### config.mk
export PLATFORM = ihp-sg13g2
export DESIGN_NAME = bilinear_interp_pipe_flat
export DESIGN_NICKNAME = d
export VERILOG_FILES = /design/src/rtl/bilinear_interp_pipe_if.sv /design/src/rtl/bilinear_interp_pipe.sv /design/src/flat_wrapper.sv
export SDC_FILE = /design/constraint.sdc
export NUM_CORES = 1
export LEC_CHECK = 0
export BUFFER_PORTS_ARGS = -buffer_cell sg13g2_buf_1
export CORE_MARGIN = 20
export CORE_UTILIZATION = 35
export CTS_BUF_LIST = sg13g2_buf_2 sg13g2_buf_4 sg13g2_buf_8
export CTS_CLUSTER_DIAMETER = 30
export DETAILED_ROUTE_END_ITERATION = 8
export PLACE_DENSITY_LB_ADDON = 0.25
export SKIP_LAST_GASP = 1
export SLEW_MARGIN = 20
export SYNTH_ARGS = -nofsm -noshare
export SYNTH_HDL_FRONTEND = slang
export SYNTH_SLANG_ARGS = --single-unit
### constraint.sdc
create_clock -name clk -period 7.2 [get_ports clk]
set_input_delay 1.44 -clock clk [delete_from_list [all_inputs] [get_ports clk]]
set_output_delay 1.44 -clock clk [all_outputs]
set_load 0.02 [all_outputs]
### src/rtl/bilinear_interp_pipe_if.sv
// Handshake/data bundle for bilinear_interp_pipe: four neighbour pixels, weights,
// and valid/ready on both sides. The master drives inputs; the slave is the interpolator.
interface bilinear_interp_pipe_if #(
  parameter int PIX_W    = 8,
  parameter int FRAC_W   = 8,
  parameter int CHANNELS = 1
);
  logic [CHANNELS*PIX_W-1:0] p00;
  logic [CHANNELS*PIX_W-1:0] p01;
  logic [CHANNELS*PIX_W-1:0] p10;
  logic [CHANNELS*PIX_W-1:0] p11;
  logic [FRAC_W:0]           fx;
  logic [FRAC_W:0]           fy;
  logic                      in_valid;
  logic                      in_ready;
  logic [CHANNELS*PIX_W-1:0] out_pix;
  logic                      out_valid;
  logic                      out_ready;

  modport master (
    output p00, p01, p10, p11, fx, fy, in_valid, out_ready,
    input  in_ready, out_pix, out_valid
  );

  modport slave (
    input  p00, p01, p10, p11, fx, fy, in_valid, out_ready,
    output in_ready, out_pix, out_valid
  );
endinterface

### src/rtl/bilinear_interp_pipe.sv
// 3-stage bilinear interpolator: S1 horizontal lerp, S2 vertical lerp, S3 round/saturate.
// Define BILINEAR_ROUND_EN for round-half-up in S3; otherwise the fraction is truncated.
module bilinear_interp_pipe #(
  parameter int PIX_W    = 8,
  parameter int FRAC_W   = 8,
  parameter int CHANNELS = 1
) (
  input  logic                   clk,
  input  logic                   rst,
  bilinear_interp_pipe_if.slave  bus
);
  // TW holds any lerp result with FRAC_W fraction bits plus sign; PW holds the S2 product.
  localparam int TW = PIX_W + FRAC_W + 2;
  localparam int PW = TW + FRAC_W + 2;
  localparam logic [FRAC_W:0]          ONE  = {1'b1, {FRAC_W{1'b0}}};
  localparam logic signed [TW-1:0]     HALF = {{(TW-FRAC_W){1'b0}}, 1'b1, {(FRAC_W-1){1'b0}}};
  localparam logic signed [TW-1:0]     MAXV = {{(TW-PIX_W){1'b0}}, {PIX_W{1'b1}}};

  logic                      adv;
  logic                      v1_reg, v2_reg, v3_reg;
  logic [FRAC_W:0]           fxc, fyc;
  logic [FRAC_W:0]           fy1_reg;
  logic [CHANNELS*PIX_W-1:0] pix_all;

  assign adv           = !v3_reg || bus.out_ready;
  assign bus.in_ready  = adv;
  assign bus.out_valid = v3_reg;
  assign bus.out_pix   = pix_all;

  assign fxc = (bus.fx > ONE) ? ONE : bus.fx;
  assign fyc = (bus.fy > ONE) ? ONE : bus.fy;

  always_ff @(posedge clk or posedge rst) begin
    if (rst) begin
      v1_reg  <= 1'b0;
      v2_reg  <= 1'b0;
      v3_reg  <= 1'b0;
      fy1_reg <= '0;
    end else if (adv) begin
      v1_reg  <= bus.in_valid;
      v2_reg  <= v1_reg;
      v3_reg  <= v2_reg;
      fy1_reg <= fyc;
    end
  end

  generate
    for (genvar gi = 0; gi < CHANNELS; gi++) begin : g_ch
      logic signed [TW-1:0] a, b, c, d, fxs;
      logic signed [TW-1:0] top_next, bot_next, top_reg, bot_reg;
      logic signed [TW-1:0] diff, q_next, q_reg, s;
      logic signed [PW-1:0] diff_w, fys, prod;
      logic [PIX_W-1:0]     pix_next, pix_reg;

      assign a   = $signed({{(TW-PIX_W){1'b0}}, bus.p00[gi*PIX_W +: PIX_W]});
      assign b   = $signed({{(TW-PIX_W){1'b0}}, bus.p01[gi*PIX_W +: PIX_W]});
      assign c   = $signed({{(TW-PIX_W){1'b0}}, bus.p10[gi*PIX_W +: PIX_W]});
      assign d   = $signed({{(TW-PIX_W){1'b0}}, bus.p11[gi*PIX_W +: PIX_W]});
      assign fxs = $signed({{(TW-FRAC_W-1){1'b0}}, fxc});

      // Exact in TW: |(b-a)*fx| never exceeds (2^PIX_W-1) << FRAC_W.
      assign top_next = (a <<< FRAC_W) + (b - a) * fxs;
      assign bot_next = (c <<< FRAC_W) + (d - c) * fxs;

      assign diff   = bot_reg - top_reg;
      assign diff_w = $signed({{(PW-TW){diff[TW-1]}}, diff});
      assign fys    = $signed({{(PW-FRAC_W-1){1'b0}}, fy1_reg});
      assign prod   = diff_w * fys;
      assign q_next = top_reg + TW'(prod >>> FRAC_W);

`ifdef BILINEAR_ROUND_EN
      assign s = (q_reg + HALF) >>> FRAC_W;
`else
      assign s = q_reg >>> FRAC_W;
`endif

      always_comb begin
        pix_next = s[PIX_W-1:0];
        if (s[TW-1]) begin
          pix_next = '0;
        end else if (s > MAXV) begin
          pix_next = '1;
        end
      end

      always_ff @(posedge clk or posedge rst) begin
        if (rst) begin
          top_reg <= '0;
          bot_reg <= '0;
          q_reg   <= '0;
          pix_reg <= '0;
        end else if (adv) begin
          top_reg <= top_next;
          bot_reg <= bot_next;
          q_reg   <= q_next;
          pix_reg <= pix_next;
        end
      end

      assign pix_all[gi*PIX_W +: PIX_W] = pix_reg;
    end
  endgenerate
endmodule
### src/flat_wrapper.sv
// flat-port wrapper written by rule: the top's interface ports become plain ports
module bilinear_interp_pipe_flat 
#(
  parameter int PIX_W    = 8,
  parameter int FRAC_W   = 8,
  parameter int CHANNELS = 1
)
  (clk, rst, bus_p00, bus_p01, bus_p10, bus_p11, bus_fx, bus_fy, bus_in_valid, bus_out_ready, bus_in_ready, bus_out_pix, bus_out_valid);
  bilinear_interp_pipe_if #(.PIX_W(PIX_W), .FRAC_W(FRAC_W), .CHANNELS(CHANNELS)) bus_i ();
  input  logic clk;
  input  logic rst;
  input wire logic [$bits(bus_i.p00)-1:0] bus_p00;
  input wire logic [$bits(bus_i.p01)-1:0] bus_p01;
  input wire logic [$bits(bus_i.p10)-1:0] bus_p10;
  input wire logic [$bits(bus_i.p11)-1:0] bus_p11;
  input wire logic [$bits(bus_i.fx)-1:0] bus_fx;
  input wire logic [$bits(bus_i.fy)-1:0] bus_fy;
  input wire logic [$bits(bus_i.in_valid)-1:0] bus_in_valid;
  input wire logic [$bits(bus_i.out_ready)-1:0] bus_out_ready;
  output wire logic [$bits(bus_i.in_ready)-1:0] bus_in_ready;
  output wire logic [$bits(bus_i.out_pix)-1:0] bus_out_pix;
  output wire logic [$bits(bus_i.out_valid)-1:0] bus_out_valid;
  assign bus_i.p00 = bus_p00;
  assign bus_i.p01 = bus_p01;
  assign bus_i.p10 = bus_p10;
  assign bus_i.p11 = bus_p11;
  assign bus_i.fx = bus_fx;
  assign bus_i.fy = bus_fy;
  assign bus_i.in_valid = bus_in_valid;
  assign bus_i.out_ready = bus_out_ready;
  assign bus_in_ready = bus_i.in_ready;
  assign bus_out_pix = bus_i.out_pix;
  assign bus_out_valid = bus_i.out_valid;
  bilinear_interp_pipe #(.PIX_W(PIX_W), .FRAC_W(FRAC_W), .CHANNELS(CHANNELS)) u_core (.clk(clk), .rst(rst), .bus(bus_i));
endmodule
### ihp-sg13g2_excerpts/config.mk
# From ihp-sg13g2/config.mk (excerpt)
# The design's config.mk overrides what is set with ?=.
export DONT_USE_CELLS += \
sg13g2_lgcp_1 \
sg13g2_sighold \
sg13g2_slgcp_1 \
sg13g2_dfrbp_2
export IO_PLACER_V ?= Metal2
export IO_PLACER_H ?= Metal3
export MIN_ROUTING_LAYER    ?= Metal2
export MAX_ROUTING_LAYER    ?= Metal5
### ihp-sg13g2_excerpts/tech.lef
# From ihp-sg13g2/lef/sg13g2_tech.lef (excerpt)
LAYER Metal2
  TYPE ROUTING ;
  DIRECTION VERTICAL ;
  PITCH 0.48 ;
  WIDTH 0.20 ;
END Metal2
LAYER Metal3
  TYPE ROUTING ;
  DIRECTION HORIZONTAL ;
  PITCH 0.42 ;
  WIDTH 0.20 ;
END Metal3
LAYER Metal4
  TYPE ROUTING ;
  DIRECTION VERTICAL ;
  PITCH 0.48 ;
  WIDTH 0.20 ;
END Metal4
LAYER Metal5
  TYPE ROUTING ;
  DIRECTION HORIZONTAL ;
  PITCH 0.42 ;
  WIDTH 0.20 ;
END Metal5
# From ihp-sg13g2/lef/sg13g2_stdcell.lef (excerpt)
SITE CoreSite
  CLASS CORE ;
  SIZE 0.48 BY 3.78 ;
END CoreSite
### ihp-sg13g2_excerpts/setRC.tcl
# From ihp-sg13g2/setRC.tcl (excerpt)
# Resistance in kohm and capacitance in pF, per um of wire. Final timing uses extracted values instead.
set_layer_rc -layer Metal2 -resistance 2.53519E-03 -capacitance 1.69121E-04
set_layer_rc -layer Metal3 -resistance 1.54329E-03 -capacitance 1.82832E-04
set_layer_rc -layer Metal4 -resistance 6.31424E-04 -capacitance 1.66454E-04
set_layer_rc -layer Metal5 -resistance 6.84051E-04 -capacitance 8.57431E-05
set_wire_rc -signal -resistance 2.07259E-03 -capacitance 1.73072E-04
set_wire_rc -clock -resistance 2.48603E-03 -capacitance 1.44812E-04
### ihp-sg13g2_excerpts/cells.lib
/* An excerpt, not the whole library; the values are those that the flow read. Cells: for some kinds
   of gate, the type with the most instances after synthesis of the first run. Some cells of the
   worst setup path after synthesis of the first run are included. Delay tables are given for some
   arcs of that path. Where several tables fit an arc's edges, the slowest sets its delay; tables
   that set no delay on this path are left out. Everything else is left out. */
/* ihp-sg13g2/lib/sg13g2_stdcell_typ_1p20V_25C.lib */
library (sg13g2_stdcell_typ_1p20V_25C) {
  delay_model : table_lookup;
  capacitive_load_unit (1,pf);
  leakage_power_unit : "1pW";
  time_unit : "1ns";
  voltage_unit : "1V";
  nom_temperature : 25;
  nom_voltage : 1.2;
  operating_conditions (sg13g2_stdcell_typ_1p20V_25C) {
    process : 1;
    temperature : 25;
    voltage : 1.2;
  }
  lu_table_template (TIMING_DELAY_7x7ds1) {
    variable_1 : input_net_transition;
    variable_2 : total_output_net_capacitance;
  }
  cell (sg13g2_nand2_1) {
    area : 7.2576;
    cell_leakage_power : 81.2456;
    pin (Y) {
      direction : "output";
      function : "!(A*B)";
    }
    pin (A) {
      direction : "input";
      capacitance : 0.00288593;
      rise_capacitance : 0.00292764;
      fall_capacitance : 0.00284422;
    }
    pin (B) {
      direction : "input";
      capacitance : 0.00297812;
      rise_capacitance : 0.00309603;
      fall_capacitance : 0.0028602;
    }
  }
  cell (sg13g2_nand2b_1) {
    area : 9.072;
    pin (Y) {
      direction : "output";
      function : "!(!A_N*B)";
      timing () {
        related_pin : "B";
        timing_sense : negative_unate;
        timing_type : combinational;
        cell_fall (TIMING_DELAY_7x7ds1) {
          index_1 ("0.0186, 0.0966, 0.174, 0.3294, 0.6408, 1.263, 2.5074");
          index_2 ("0.001, 0.0234, 0.039, 0.0648, 0.108, 0.18, 0.3");
          values ( \
            "0.0378554, 0.132506, 0.196462, 0.302053, 0.478916, 0.773413, 1.26427", \
            "0.0611691, 0.167966, 0.232847, 0.338875, 0.515902, 0.81089, 1.30158", \
            "0.0754259, 0.198831, 0.266945, 0.37446, 0.551809, 0.846785, 1.33795", \
            "0.0940075, 0.24977, 0.326231, 0.441276, 0.622631, 0.918241, 1.40941", \
            "0.118875, 0.329258, 0.423382, 0.556032, 0.754215, 1.0608, 1.55492", \
            "0.15409, 0.447406, 0.570418, 0.737968, 0.97323, 1.31611, 1.83709", \
            "0.205912, 0.609021, 0.783527, 1.00924, 1.31097, 1.72908, 2.32408" \
          );
        }
      }
    }
    pin (A_N) {
      direction : "input";
      capacitance : 0.00224218;
      rise_capacitance : 0.0022721;
      fall_capacitance : 0.00221226;
    }
    pin (B) {
      direction : "input";
      capacitance : 0.00302537;
      rise_capacitance : 0.00314371;
      fall_capacitance : 0.00290704;
    }
  }
  cell (sg13g2_nor2_1) {
    area : 7.2576;
    cell_leakage_power : 82.9235;
    pin (Y) {
      direction : "output";
      function : "!(A+B)";
    }
    pin (A) {
      direction : "input";
      capacitance : 0.00304068;
      rise_capacitance : 0.00301218;
      fall_capacitance : 0.00306918;
    }
    pin (B) {
      direction : "input";
      capacitance : 0.00291906;
      rise_capacitance : 0.00299277;
      fall_capacitance : 0.00284534;
    }
  }
  cell (sg13g2_o21ai_1) {
    area : 9.072;
    cell_leakage_power : 126.64;
    pin (Y) {
      direction : "output";
      function : "!((A1+A2)*B1)";
      timing () {
        related_pin : "B1";
        timing_sense : negative_unate;
        timing_type : combinational;
        when : "(!A1 * A2)";
        cell_fall (TIMING_DELAY_7x7ds1) {
          index_1 ("0.0186, 0.0966, 0.174, 0.3294, 0.6408, 1.263, 2.5074");
          index_2 ("0.001, 0.0234, 0.039, 0.0648, 0.108, 0.18, 0.3");
          values ( \
            "0.0305325, 0.125421, 0.189685, 0.295857, 0.473533, 0.769475, 1.2627", \
            "0.0513187, 0.164905, 0.230136, 0.336448, 0.514298, 0.81075, 1.30396", \
            "0.0623565, 0.198658, 0.268314, 0.376429, 0.554242, 0.850408, 1.34397", \
            "0.0764785, 0.250706, 0.332275, 0.450627, 0.633447, 0.929889, 1.42266", \
            "0.0946925, 0.325776, 0.429484, 0.57201, 0.778373, 1.08925, 1.58432", \
            "0.116567, 0.429012, 0.565673, 0.750947, 1.00547, 1.36629, 1.89842", \
            "0.139551, 0.558188, 0.747135, 0.995308, 1.33004, 1.78661, 2.42144" \
          );
        }
      }
    }
    pin (A1) {
      direction : "input";
      capacitance : 0.00337155;
      rise_capacitance : 0.00346418;
      fall_capacitance : 0.00327892;
    }
    pin (A2) {
      direction : "input";
      capacitance : 0.0033406;
      rise_capacitance : 0.00352754;
      fall_capacitance : 0.00315366;
    }
    pin (B1) {
      direction : "input";
      capacitance : 0.00320963;
      rise_capacitance : 0.00329962;
      fall_capacitance : 0.00311964;
    }
  }
  cell (sg13g2_xnor2_1) {
    area : 14.5152;
    cell_leakage_power : 194.767;
    pin (Y) {
      direction : "output";
      function : "!(A^B)";
    }
    pin (A) {
      direction : "input";
      capacitance : 0.00562179;
      rise_capacitance : 0.00565498;
      fall_capacitance : 0.0055886;
    }
    pin (B) {
      direction : "input";
      capacitance : 0.00508831;
      rise_capacitance : 0.00510961;
      fall_capacitance : 0.00506701;
    }
  }
}
Word-level counts from Yosys, hierarchy flattened

Cells that the tools add are included.

Bits in registers: 74
Input bits: 54
Output and inout port bits: 10
Word-level logic and storage cells: 26

Add/sub/neg operators: 6
Multiply operators: 3
Order comparisons: 3
Multiplexer cells: 4
Reductions and logical operators: 2

Operator list:

| operator              | number |
|---|---|
| $add A17 B18 Y18      | 2 |
| $mul A18 B10 Y18      | 2 |
| $mul A18 B10 Y26      | 1 |
| $add A18 B18 Y18      | 1 |
| $gt A9 B9 Y1 const B  | 2 |
| $mux W9               | 2 |
| $sub A18 B18 Y18      | 1 |
| $sub A8 B8 Y9         | 2 |
| $mux W8               | 2 |
| $gt A10 B9 Y1 const B | 1 |
| $logic_not A1 Y1      | 1 |
| $logic_or A1 B1 Y1    | 1 |

Longest topological paths before layout

Gate-level depths: netlist of the first run.

Depth in word-level cells: 4
Gate-level depth with buffers: 50
Gate-level depth less buffers: 34

Least setup slack after synthesis of the first run

OpenSTA, ideal clock, no wires.

Kind: input-to-reg
Start: input bus_p10[0]
End: register u_core.g_ch[0].bot_reg[14]
Setup time: 0.132 ns
Arrival: 5.308 ns
Data required time: 7.068 ns
Path slack: 1.760 ns
Stages on the path: 39
Path buffers: 6
Path through: buf_1 -> nand2b_1 -> a21o_1 -> buf_1 -> nand2_1 -> a21oi_1 -> nor2_1 -> o21ai_1 -> buf_1 -> nand2_1 -> a21oi_1 -> o21ai_1 -> nor2b_1 -> o21ai_1 -> buf_1 -> nor2_1 -> a21o_1 -> buf_1 -> [3 not listed] -> xnor2_1 -> xnor2_1 -> xnor2_1 -> nor2_1 -> nand2b_1 -> xor2_1 -> xnor2_1 -> nor2_1 -> inv_1 -> o21ai_1 -> o21ai_1 -> o21ai_1 -> o21ai_1 -> a21o_1 -> buf_1 -> a221oi_1 -> xnor2_1 -> a21oi_1

Cells in the longest elaborated chain, start to end: 3

RTL lines:

| what                 | line                       | RTL |
|---|---|---|
| start, declared      | flat_wrapper.sv:14         | `input wire logic [$bits(bus_i.p10)-1:0] bus_p10;` |
| $sub A8 B8 Y9        | bilinear_interp_pipe.sv:63 | `assign bot_next = (c <<< FRAC_W) + (d - c) * fxs;` |
| $mul A18 B10 Y18     | bilinear_interp_pipe.sv:63 |  |
| $add A17 B18 Y18 *   | bilinear_interp_pipe.sv:63 |  |
| end signal, assigned | bilinear_interp_pipe.sv:94 | `bot_reg <= bot_next;` |
| end, declared        | bilinear_interp_pipe.sv:50 | `logic signed [TW-1:0] top_next, bot_next, top_reg, bot_reg;` |

Every way passes the cells marked *; elsewhere a longest branch is shown, timed or not.
A chain may end at the register's enable or synchronous reset.

Worst setup path in the final report of the first run

Start: register u_core.g_ch[0].top_reg[0]
End: register u_core.g_ch[0].q_reg[17]

Cells in the longest elaborated chain, start to end: 3

RTL lines:

| what                   | line                       | RTL |
|---|---|---|
| start, declared        | bilinear_interp_pipe.sv:50 |  |
| start signal, assigned | bilinear_interp_pipe.sv:93 | `top_reg <= top_next;` |
| $sub A18 B18 Y18       | bilinear_interp_pipe.sv:65 | `assign diff = bot_reg - top_reg;` |
| $mul A18 B10 Y26       | bilinear_interp_pipe.sv:68 | `assign prod = diff_w * fys;` |
| $add A18 B18 Y18 *     | bilinear_interp_pipe.sv:69 | `assign q_next = top_reg + TW'(prod >>> FRAC_W);` |
| end signal, assigned   | bilinear_interp_pipe.sv:95 | `q_reg <= q_next;` |
| end, declared          | bilinear_interp_pipe.sv:51 | `logic signed [TW-1:0] diff, q_next, q_reg, s;` |

Marked as above.

Use of the excerpt's cells after synthesis of the first run

Instances and area:

| library cell     | number | total area (sq um) |
|---|---|---|
| nand2_1          | 418    | 3033.7 |
| xnor2_1          | 410    | 5951.2 |
| nor2_1           | 356    | 2583.7 |
| o21ai_1          | 338    | 3066.3 |
| nand2b_1         | 90     | 816.5 |
| other types (34) | 1641   | 19174.2 |
| total            | 3253   | 34625.7 |

Slew, load and delay along the worst setup path after synthesis of the first run

OpenSTA, ideal clock, no wires.

Kind: input-to-reg
Arrival at the input port: 1.4400 ns

Arc by arc:

| library cell    | timing arc | edges        | input slew (ns) | output load (pF) | arc delay (ns) | output arrival (ns) |
|---|---|---|---|---|---|---|
| buf_1           | A to X     | rise to rise | 0.0000          | 0.0232           | 0.1068         | 1.5468 |
| nand2b_1        | B to Y     | rise to fall | 0.1029          | 0.0140           | 0.1251         | 1.6719 |
| a21o_1          | A1 to X    | fall to fall | 0.0989          | 0.0022           | 0.1260         | 1.7979 |
| buf_1           | A to X     | fall to fall | 0.0255          | 0.0113           | 0.0810         | 1.8789 |
| nand2_1         | B to Y     | fall to rise | 0.0446          | 0.0031           | 0.0416         | 1.9205 |
| a21oi_1         | A2 to Y    | rise to fall | 0.0312          | 0.0113           | 0.0925         | 2.0130 |
| nor2_1          | B to Y     | fall to rise | 0.0917          | 0.0035           | 0.0731         | 2.0861 |
| o21ai_1         | A2 to Y    | rise to fall | 0.0618          | 0.0022           | 0.0577         | 2.1438 |
| buf_1           | A to X     | fall to fall | 0.0402          | 0.0170           | 0.1014         | 2.2452 |
| nand2_1         | B to Y     | fall to rise | 0.0613          | 0.0031           | 0.0474         | 2.2927 |
| a21oi_1         | A2 to Y    | rise to fall | 0.0347          | 0.0087           | 0.0829         | 2.3756 |
| o21ai_1         | A2 to Y    | fall to rise | 0.0786          | 0.0102           | 0.1481         | 2.5237 |
| [15 not listed] | -          | -            | -               | -                | -              | - |
| xnor2_1         | A to Y     | rise to fall | 0.1008          | 0.0079           | 0.1103         | 4.2896 |
| nor2_1          | B to Y     | fall to rise | 0.0719          | 0.0121           | 0.1209         | 4.4106 |
| inv_1           | A to Y     | rise to fall | 0.1230          | 0.0032           | 0.0516         | 4.4622 |
| o21ai_1         | A2 to Y    | fall to rise | 0.0352          | 0.0033           | 0.0811         | 4.5433 |
| o21ai_1         | B1 to Y    | rise to fall | 0.0730          | 0.0087           | 0.0822         | 4.6255 |
| o21ai_1         | B1 to Y    | fall to rise | 0.0728          | 0.0033           | 0.0521         | 4.6776 |
| o21ai_1         | B1 to Y    | rise to fall | 0.0794          | 0.0083           | 0.0825         | 4.7600 |
| a21o_1          | A1 to X    | fall to fall | 0.0783          | 0.0022           | 0.1184         | 4.8785 |
| buf_1           | A to X     | fall to fall | 0.0257          | 0.0144           | 0.0888         | 4.9672 |
| a221oi_1        | B2 to Y    | fall to rise | 0.0536          | 0.0051           | 0.1571         | 5.1243 |
| xnor2_1         | B to Y     | rise to rise | 0.1343          | 0.0031           | 0.1172         | 5.2415 |
| a21oi_1         | A2 to Y    | rise to fall | 0.0750          | 0.0014           | 0.0665         | 5.3080 |

Arrival: 5.3080 ns
Data required time: 7.0676 ns
Path slack: 1.7596 ns

==> results of run 1 <==
## worst min-delay path, cell delays in order (launching register included)
cell and delay (ns):
dfrbpq_1 0.17, nand2_1 0.04, o21ai_1 0.04
## what timing repair did
item	4_1_cts	5_1_grt
setup buffers	0	23
hold buffers	0	0
gates resized for setup	0	2
setup endpoints to repair	0	3
## layer usage
layer	routed length, µm	up-vias
Metal3	36700	432
Metal5	38	-
Metal1	-	10600
Metal2	38800	9188
Metal4	2830	9
## worst paths after layout
kind	to	slack (ns)	cells past startpoint
min in group asynchronous	u_core.g_ch[0].q_reg[15]$_DFFE_PP0P_	1.70	3
max in group asynchronous	u_core.g_ch[0].bot_reg[0]$_DFFE_PP0P_	4.70	6
hold reg to reg	u_core.g_ch[0].q_reg[16]$_DFFE_PP0P_	0.28	2
hold / removal	u_core.g_ch[0].q_reg[16]$_DFFE_PP0P_	0.28	2
setup reg to reg	u_core.g_ch[0].q_reg[17]$_DFFE_PP0P_	0.64	38
setup / recovery	u_core.g_ch[0].q_reg[17]$_DFFE_PP0P_	0.64	38
## final cells by class
cell class | instances | area share
clock buffers | 17 | 0.0119
clock inverters | 2 | 0.000323
inverters | 118 | 0.0191
multi-input cells | 2722 | 0.828
flip-flops and latches | 62 | 0.0900
repair buffers | 231 | 0.0509
## synthesized netlist by cell type (20+ instances only)
cell type,instances,area (µm²)
or2_1,32,290
xnor2_1,410,5950
o21ai_1,338,3070
mux2_1,45,816
and3_1,25,318
xor2_1,117,1700
nor2_1,356,2580
nor2b_1,68,617
a21oi_1,221,2000
a22oi_1,57,618
and2_1,66,599
or3_1,20,254
a21o_1,88,1120
a221oi_1,60,871
dfrbpq_1,62,3040
nand2b_1,90,816
buf_4,26,377
buf_2,63,572
nand4_1,59,642
buf_1,252,1830
inv_1,117,637
nand2_1,418,3030
nor3_1,62,562
nand3_1,108,980
## cell families after synthesis
kind of cell / share of synthesized area
xor gates and xnor gates: 0.221
DFF: 0.0877
buffers and inverters: 0.106
AOI/OAI and AO/OA: 0.225
muxes: 0.0236
and+or+nand+nor: 0.337
## stage by stage
stage                     hold slack (ns)  area (µm²)
after global routing                0.298       33700
after floorplan                     0.263       34600
after CTS                           0.283       33500
final                               0.279       33700
after global placement              0.274       33100
after detailed placement            0.277       33100
==> metrics.md, run 1 <==
| Metric | Value |
|---|---|
| Part of the cycle the worst path needs | `0.912` |
| Hold Vio Cnt, Final | `0` |
| Synth warn | `1` |
| Die height | `about 350 µm` |
| Buffers on Ports | `63` |
| Die ar. | `0.126 mm²` |
| Register area share after synthesis | `0.0877` |
| GRT busiest layer | `Metal2` |
| Initial core utilization | `0.356` |
| Nets | `around 3200` |
| Drt initial violations | `910` |
| Routed len/inst | `24.8 µm` |
| Routed via count | `20300` |
| Crit. Startpoint | `u_core.g_ch[0].top_reg[0]$_DFFE_PP0P_` |
| Clock sink count | `62` |
| Post-Synthesis Net Count | `approximately 3300` |
| Tap cells | `0` |
| Top_reg_cell synth | `dfrbpq_1` |
| Status | `finished, violations left` |
| Rows | `82` |
| CP required | `roughly 7.3 ns` |
| Max-fanout violation count | `1` |
| Most used cell, CP | `o21ai_1` |
| TritonCTS Buffers | `17` |
| Largest net degree at the start of global routing | `17` |
| Routed WL | `approximately 78000 µm` |
| Critical path peak fanout | `8` |
| Metal3 Usage GRT | `0.135` |
| DR DRC count | `0` |
| Reg clk slew, reported paths | `approximately 0.030 ns` |
| Multi-input gate area | `roughly 0.028 mm²` |
| Synthesized instance count | `approximately 3300` |
| Most frequent cells in the layout | `417 x nand2_1, 410 x xnor2_1, 356 x nor2_1` |
| Vias/cell | `6.43` |
| CP delay by family, top | `simple AND/OR/NAND/NOR gates` |
| Crit-path max cell delay | `0.31 ns` |
| Area Growth Syn to Fin | `-2.59%` |
| GRT overflow | `0` |
| Slew @ Worst Pin | `~0.55 ns` |
| Unrepaired setup endpoints after global routing | `no` |
| Element type at the critical path start | `register` |
| Num ports | `64` |
| R2r startpoint | `u_core.g_ch[0].top_reg[0]$_DFFE_PP0P_` |
| Avg Inst Size Synth | `about 11 µm²` |
| Final GP Congestion | `about 0.53` |
| Hold Crit Start | `u_core.g_ch[0].q_reg[16]$_DFFE_PP0P_` |
| Final std cells w/o fill | `3152` |
| Dpl ws | `around 0.48 ns` |
| Worst slew margin | `0.781` |
| Routed Antenna Nets | `0` |
| CP endpoint kind | `register` |
| Setup Skew | `approximately 0.0065 ns` |
| H-tree levels | `4` |
| Critical path data arrival time | `around 6.7 ns` |
| DRT Pass-1 Iters | `5` |
| Final Util | `0.347` |
| Reg area | `between 0.003 and 0.004 mm²` |
| Post-detail-place hpwl | `around 66000 µm` |
| Vias in the first global route | `roughly 20000` |
| CP Class | `register to register` |
| Core area | `between 0.09 and 0.1 mm²` |
| CTS root buf | `buf_8` |
| Hold WC Path Type | `register to register` |
| Metal4 Use GR | `0.000933` |
| Commonest non-fill, non-tap cell in the layout | `nand2_1` |
| First-pass GRT wire length | `121000 µm` |
| Setup-failing EPs final | `0` |
| Initial antenna violation count | `0` |
| Layout cell share with drive strength beyond 1 | `0.0178` |
| Post-layout minimum cycle time | `~6.6 ns` |
| Final setup margin | `approximately 0.64 ns` |
| Peak Freq | `0.152 GHz` |
| Post-synth cell types | `39` |
| N_diodes | `0` |
| Total Routing Usage GR | `0.0783` |
| CTS tree | `built` |
| Buf+Inv Stages, Crit Path | `4` |
| Violated checks | `fanout limit` |
| CTS max path bufs | `2` |
| GR Layer Usage Metal2 | `0.181` |
| Worst-skew pair later-pin latency | `between 0.2 and 0.25 ns` |
| CP max-delay cell | `and3_1` |
| Die Wd | `355 µm` |
| Fill count | `~6700` |
| Slew Viols, Final | `0` |
| Accumulated negative setup slack | `0 ns` |
| Synthesized area | `roughly 0.035 mm²` |
| Synthesis-stage register bit count | `62` |
| Max Cap Violations | `0` |
| Placed cells | `3110` |
Power of run 1 is left out: the tool's default activity adds up to more than one toggle a clock period on the data nets, which glitch-free logic cannot reach.
==> run 2, diff against run 1 <==
- ABC_AREA: default -> 1
- SKIP_CTS_REPAIR_TIMING: default -> 1
==> run 2 against run 1 <==
Effect of this change:
- the run still ends with fanout limit unresolved
- highest routed layer unchanged
- final area fell by 14%
- clock skew is 0.0023 ns higher
- critical path depth grew 3
- sequential share of layout area grew 1.4 points
- synthesized cell count decreased by 12%
- worst hold slack better by 0.020 ns
- flip-flop and latch count stayed put
==> metrics.md, run 2 <==
| Metric | Value |
|---|---|
| Accumulated negative setup slack | `0 ns` |
| Rows | `75` |
| Total Routing Usage GR | `0.0745` |
| Slew @ Worst Pin | `~0.56 ns` |
| CTS root buf | `buf_8` |
| TritonCTS Buffers | `17` |
| Avg Inst Size Synth | `roughly 10 µm²` |
| Synthesized instance count | `~2900` |
| Hold WC Path Type | `register to register` |
| Fill count | `around 5700` |
| Dominant cell type by area after synthesis | `nand2_1` |
| Synthesis-stage register bit count | `62` |
| Slew Viols, Final | `0` |
| Peak Freq | `~0.18 GHz` |
| Cell with the most instances after synthesis | `nand2_1` |
| Vias in the first global route | `between 15000 and 20000` |
| Post-synth cell types | `33` |
| First-pass GRT wire length | `between 90000 and 100000 µm` |
| R2R cell count | `44` |
| Post-synth top area share | `0.147` |
| Worst hold path endpoint | `u_core.v2_reg$_DFFE_PP0P_` |
| Synth area leaders | `nand2_1 15%, xnor2_1 14%, dfrbpq_1 10%, xor2_1 9.9%, nor2_1 8.8%` |
| DR DRC count | `0` |
| Routed len/inst | `between 20 and 25 µm` |
| Die ar. | `~0.11 mm²` |
| Crit-path max cell delay | `approximately 0.19 ns` |
| Core area | `roughly 0.081 mm²` |
| R2r startpoint | `u_core.g_ch[0].bot_reg[0]$_DFFE_PP0P_` |
| GRT overflow | `0` |
| Critical path data arrival time | `around 5.6 ns` |
| Die Wd | `328 µm` |
| Clock sink count | `between 60 and 70` |
| Initial core utilization | `0.356` |
| Final GP Congestion | `0.507` |
| Reg clk slew, reported paths | `0.03 ns` |
| CP Class | `input pin to register` |
| CP max-delay cell | `inv_1` |
| Drt initial violations | `just over 700` |
| Max Cap Violations | `0` |
| WHS Path Cells | `2` |
| Routed WL | `62400 µm` |
| Routed via count | `approximately 17000` |
| Initial antenna violation count | `0` |
| Routed Antenna Nets | `0` |
| Reg2reg end | `u_core.g_ch[0].q_reg[17]$_DFFE_PP0P_` |
| Tap cells | `0` |
| CTS tree | `built` |
| Setup-failing EPs final | `0` |
| Vias/cell | `between 5 and 6` |
| Post-detail-place hpwl | `53800 µm` |
| Nets | `slightly below 3000` |
| Unrepaired setup endpoints after global routing | `no` |
| N_diodes | `0` |
| Layout cell share with drive strength beyond 1 | `0.0561` |
| Largest net degree at the start of global routing | `17` |
| Final Util | `0.358` |
| Top_reg_cell synth | `dfrbpq_1` |
| Die height | `approximately 330 µm` |
| Worst slew margin | `0.776` |
| Register area share after synthesis | `0.105` |
| Part of the cycle the worst path needs | `0.766` |
| Setup Skew | `between 0.008 and 0.009 ns` |
| CP required | `approximately 7.3 ns` |
| Hold Crit Start | `u_core.v1_reg$_DFFE_PP0P_` |
| Area Growth Syn to Fin | `0.627%` |
| Most used cell, CP | `nand2_1` |
| Status | `finished, violations left` |
| R2R Setup Slk | `1.72 ns` |
| Critical path peak fanout | `7` |
| Synth warn | `1` |
| Max-fanout violation count | `1` |
| Commonest non-fill, non-tap cell in the layout | `nand2_1` |
| Synthesized area | `approximately 0.029 mm²` |
| DRT Pass-1 Iters | `5` |
| CTS max path bufs | `2` |
| Element type at the critical path start | `input pin` |
| H-tree levels | `4` |
| Num ports | `between 60 and 70` |
| Post-layout minimum cycle time | `5.51 ns` |
| Violated checks | `fanout limit` |
| Most frequent cells in the layout | `587 x nand2_1, 351 x nor2_1, 314 x inv_1` |
| Synth top cells by count | `587 x nand2_1, 351 x nor2_1, 312 x inv_1, 279 x xnor2_1, 274 x nand3_1` |
| Hold Vio Cnt, Final | `0` |
| Buffers on Ports | `between 60 and 70` |
| Post-Synthesis Net Count | `around 2900` |
| CP endpoint kind | `register` |
| Worst-skew pair later-pin latency | `around 0.24 ns` |
## run 2: cell count changes after synthesis, moves of 57 or more
cell	before	now
o21ai_1	338	85
buf_1	252	49
inv_1	117	312
nand2_1	418	587
nand3_1	108	274
xnor2_1	410	279
nand2_2	3	96
xor2_1	117	197
a21oi_1	221	158
a221oi_1	60	0
nand4_1	59	2
## run 2: per-layer routing
metal	part of all wire	routed length (µm)	track usage
Metal5	0.00067	42	0
Metal2	0.53	32800	0.179
Metal3	0.44	27600	0.123
Metal4	0.031	1940	0.00143
## run 2: logic make-up (layout without fill, tap and decap cells)
group | count (synthesis) | in the layout | synth area share
buf+inv | 425 | 476 | 0.103
mux | 1 | 1 | 0.000627
compound gates | 307 | 307 | 0.103
simple gates | 1586 | 1586 | 0.450
flops | 62 | 62 | 0.105
xor+xnor | 476 | 476 | 0.239
## run 2: worst max-delay path by stage
stage / from / end / depth (start not counted)
floorplan: bus_p10[1] / u_core.g_ch[0].bot_reg[15]$_DFFE_PP0P_ / 39
global placement: bus_p00[0] / u_core.g_ch[0].top_reg[15]$_DFFE_PP0P_ / 41
global route: u_core.g_ch[0].bot_reg[0]$_DFFE_PP0P_ / u_core.g_ch[0].q_reg[17]$_DFFE_PP0P_ / 47
finish: bus_p00[0] / u_core.g_ch[0].top_reg[15]$_DFFE_PP0P_ / 41
CTS: u_core.g_ch[0].bot_reg[0]$_DFFE_PP0P_ / u_core.g_ch[0].q_reg[17]$_DFFE_PP0P_ / 43
detailed placement: bus_p00[0] / u_core.g_ch[0].top_reg[15]$_DFFE_PP0P_ / 41
## run 2: final cells by class
cell class | instances | area [µm²] | area share
clock buffer | 17 | 401 | 0.0138
clock inverter | 2 | 10.9 | 0.000374
inverter | 325 | 1800 | 0.0619
multi-input combinational | 2370 | 22900 | 0.787
sequential | 62 | 3040 | 0.104
timing repair buffer | 132 | 958 | 0.0329
## run 2: critical path, delay by kind of cell
family	cells	cell delay, ns
AO/OA/AOI/OAI	7	0.60
XOR/XNOR	11	1.54
AND/OR/NAND/NOR	20	1.68
buffers and inverters	3	0.34
## run 2: through the flow
step | std cells | hold WS [ns] | setup slack [ns] | cell area, µm²
3_3_place_gp | 2889 | 0.282 | 1.59 | 28700
6_report | 2908 | 0.300 | 1.69 | 29100
2_1_floorplan | 2857 | 0.266 | 2.16 | 28900
3_5_place_dp | 2889 | 0.291 | 1.48 | 28700
5_1_grt | 2908 | 0.315 | 1.05 | 29100
4_1_cts | 2908 | 0.301 | 1.69 | 29100
Power of run 2 is left out for the same reason.
==> run 3, diff against run 2 <==
- clock period: 7.2 -> 5.7 ns (I/O delays scaled with it)
==> run 3 against run 2 <==
Effect of this change:
- the flow still finishes with violations (fanout limit)
- final cell count is 0.17% higher
- count of clock-buffer cells in the layout stayed put
- final area is 0.19% higher
- wire length is 0.58% lower
- utilization is 0.067 points higher
- via count is 0.46% higher
- worst hold slack worse by 0.0047 ns
- sequential share of layout area hardly changed
==> metrics.md, run 3 (same netlist as run 2, synthesis figures left out) <==
| Metric | Value |
|---|---|
| Status | `finished, violations left` |
| Violated checks | `fanout limit` |
| Post-layout minimum cycle time | `5.19 ns` |
| Commonest non-fill, non-tap cell in the layout | `nand2_1` |
| GR Layer Usage Metal2 | `0.177` |
| Peak Freq | `approximately 0.19 GHz` |
| Setup-failing EPs final | `0` |
| Core area | `approximately 0.081 mm²` |
| Largest net degree at the start of global routing | `17` |
| CTS root buf | `buf_8` |
| CP Class | `input pin to register` |
| R2r startpoint | `u_core.g_ch[0].top_reg[0]$_DFFE_PP0P_` |
| Initial antenna violation count | `0` |
| Hold WC Path Type | `register to register` |
| Hold Vio Cnt, Final | `0` |
| CTS tree | `built` |
| Initial core utilization | `0.356` |
| Buffers on Ports | `63` |
| Die ar. | `about 0.11 mm²` |
| Element type at the critical path start | `input pin` |
| Metal4 Use GR | `0.00115` |
| CP required | `between 5 and 6 ns` |
| Buf+Inv Stages, Crit Path | `3` |
| Final GP Congestion | `0.507` |
| Worst slew margin | `0.794` |
| CP endpoint kind | `register` |
| Routed Antenna Nets | `0` |
| Crit-path max cell delay | `~0.17 ns` |
| DRT Pass-1 Iters | `5` |
| Routed via count | `between 15000 and 20000` |
| Tap cells | `0` |
| Layout cell share with drive strength beyond 1 | `0.0577` |
| CTS max path bufs | `2` |
| Clock sink count | `62` |
| Metal3 Usage GRT | `0.124` |
| GRT busiest layer | `Metal2` |
| Vias/cell | `roughly 5.7` |
| Dpl cell area | `0.0287 mm²` |
| Post-detail-place hpwl | `53700 µm` |
| Total Routing Usage GR | `0.0743` |
| Accumulated negative setup slack | `0 ns` |
| GRT overflow | `0` |
| Drt initial violations | `slightly below 700` |
| Most frequent cells in the layout | `586 x nand2_1, 350 x nor2_1, 314 x inv_1` |
| Critical path peak fanout | `7` |
| TritonCTS Buffers | `17` |
| Vias in the first global route | `roughly 16000` |
| Most used cell, CP | `nand2_1` |
| Max Cap Violations | `0` |
| Routed len/inst | `approximately 21 µm` |
| Setup Skew | `a little under 0.008 ns` |
| Part of the cycle the worst path needs | `0.911` |
| Worst-skew pair later-pin latency | `about 0.23 ns` |
| Max-fanout violation count | `1` |
| Placed cells | `roughly 2900` |
| Routed WL | `62000 µm` |
| Rows | `between 70 and 80` |
| Nets | `between 2000 and 3000` |
| Num ports | `64` |
| DR DRC count | `0` |
| Critical path data arrival time | `about 5.3 ns` |
| Die Wd | `~330 µm` |
| Unrepaired setup endpoints after global routing | `no` |
| Area Growth Syn to Fin | `0.815%` |
| CP max-delay cell | `inv_1` |
| H-tree levels | `4` |
| Final std cells w/o fill | `just under 3000` |
| Die height | `between 300 and 400 µm` |
| First-pass GRT wire length | `roughly 97000 µm` |
| Reg clk slew, reported paths | `roughly 0.030 ns` |
| N_diodes | `0` |
| Slew @ Worst Pin | `0.516 ns` |
| CP delay by family, top | `simple AND/OR/NAND/NOR gates` |
| Fin area | `just under 0.03 mm²` |
| R2R Setup Slk | `0.65 ns` |
| Crit. Startpoint | `bus_p00[0]` |
| Slew Viols, Final | `0` |
| Hold Crit Start | `u_core.v2_reg$_DFFE_PP0P_` |
run 3: worst min-delay path, delay by kind of cell, from the launching register on:
family | cells | cell delay [ns]
buf+inv | 1 | 0.04
compound gates | 1 | 0.05
flops | 1 | 0.17
run 3: area by class of cell:
type                    count  area (µm²)
multi-input cells        2370       22900
clock inverters             2        10.9
flip-flops and latches     62        3040
clock buffers              17         401
fillers                  5628       52200
inverters                 325        1800
repair buffers            137        1010
run 3: path summary, 6_finish.rpt:
path	endpoint	depth (start not counted)
min in group asynchronous	u_core.g_ch[0].top_reg[4]$_DFFE_PP0P_	2
worst min-delay path	u_core.v2_reg$_DFFE_PP0P_	2
max in group asynchronous	u_core.g_ch[0].q_reg[10]$_DFFE_PP0P_	6
worst max register to register	u_core.g_ch[0].q_reg[16]$_DFFE_PP0P_	42
worst min register to register	u_core.v2_reg$_DFFE_PP0P_	2
worst max-delay path	u_core.g_ch[0].top_reg[15]$_DFFE_PP0P_	41
run 3: routing by layer:
layer	vias to the layer above	wire, µm
Metal1	9024	-
Metal2	7312	32600
Metal3	309	27800
Metal4	0	1660
Metal5	-	0
run 3: metrics by stage:
step | utilization | hold WS (ns) | worst slack, ns
3_3_place_gp | 0.353 | 0.287 | 0.438
4_1_cts | 0.358 | 0.297 | 0.539
3_5_place_dp | 0.353 | 0.278 | 0.331
5_1_grt | 0.359 | 0.314 | 0.0194
2_1_floorplan | - | 0.266 | 0.956
6_report | 0.359 | 0.295 | 0.510
Power of run 3 is left out for the same reason.
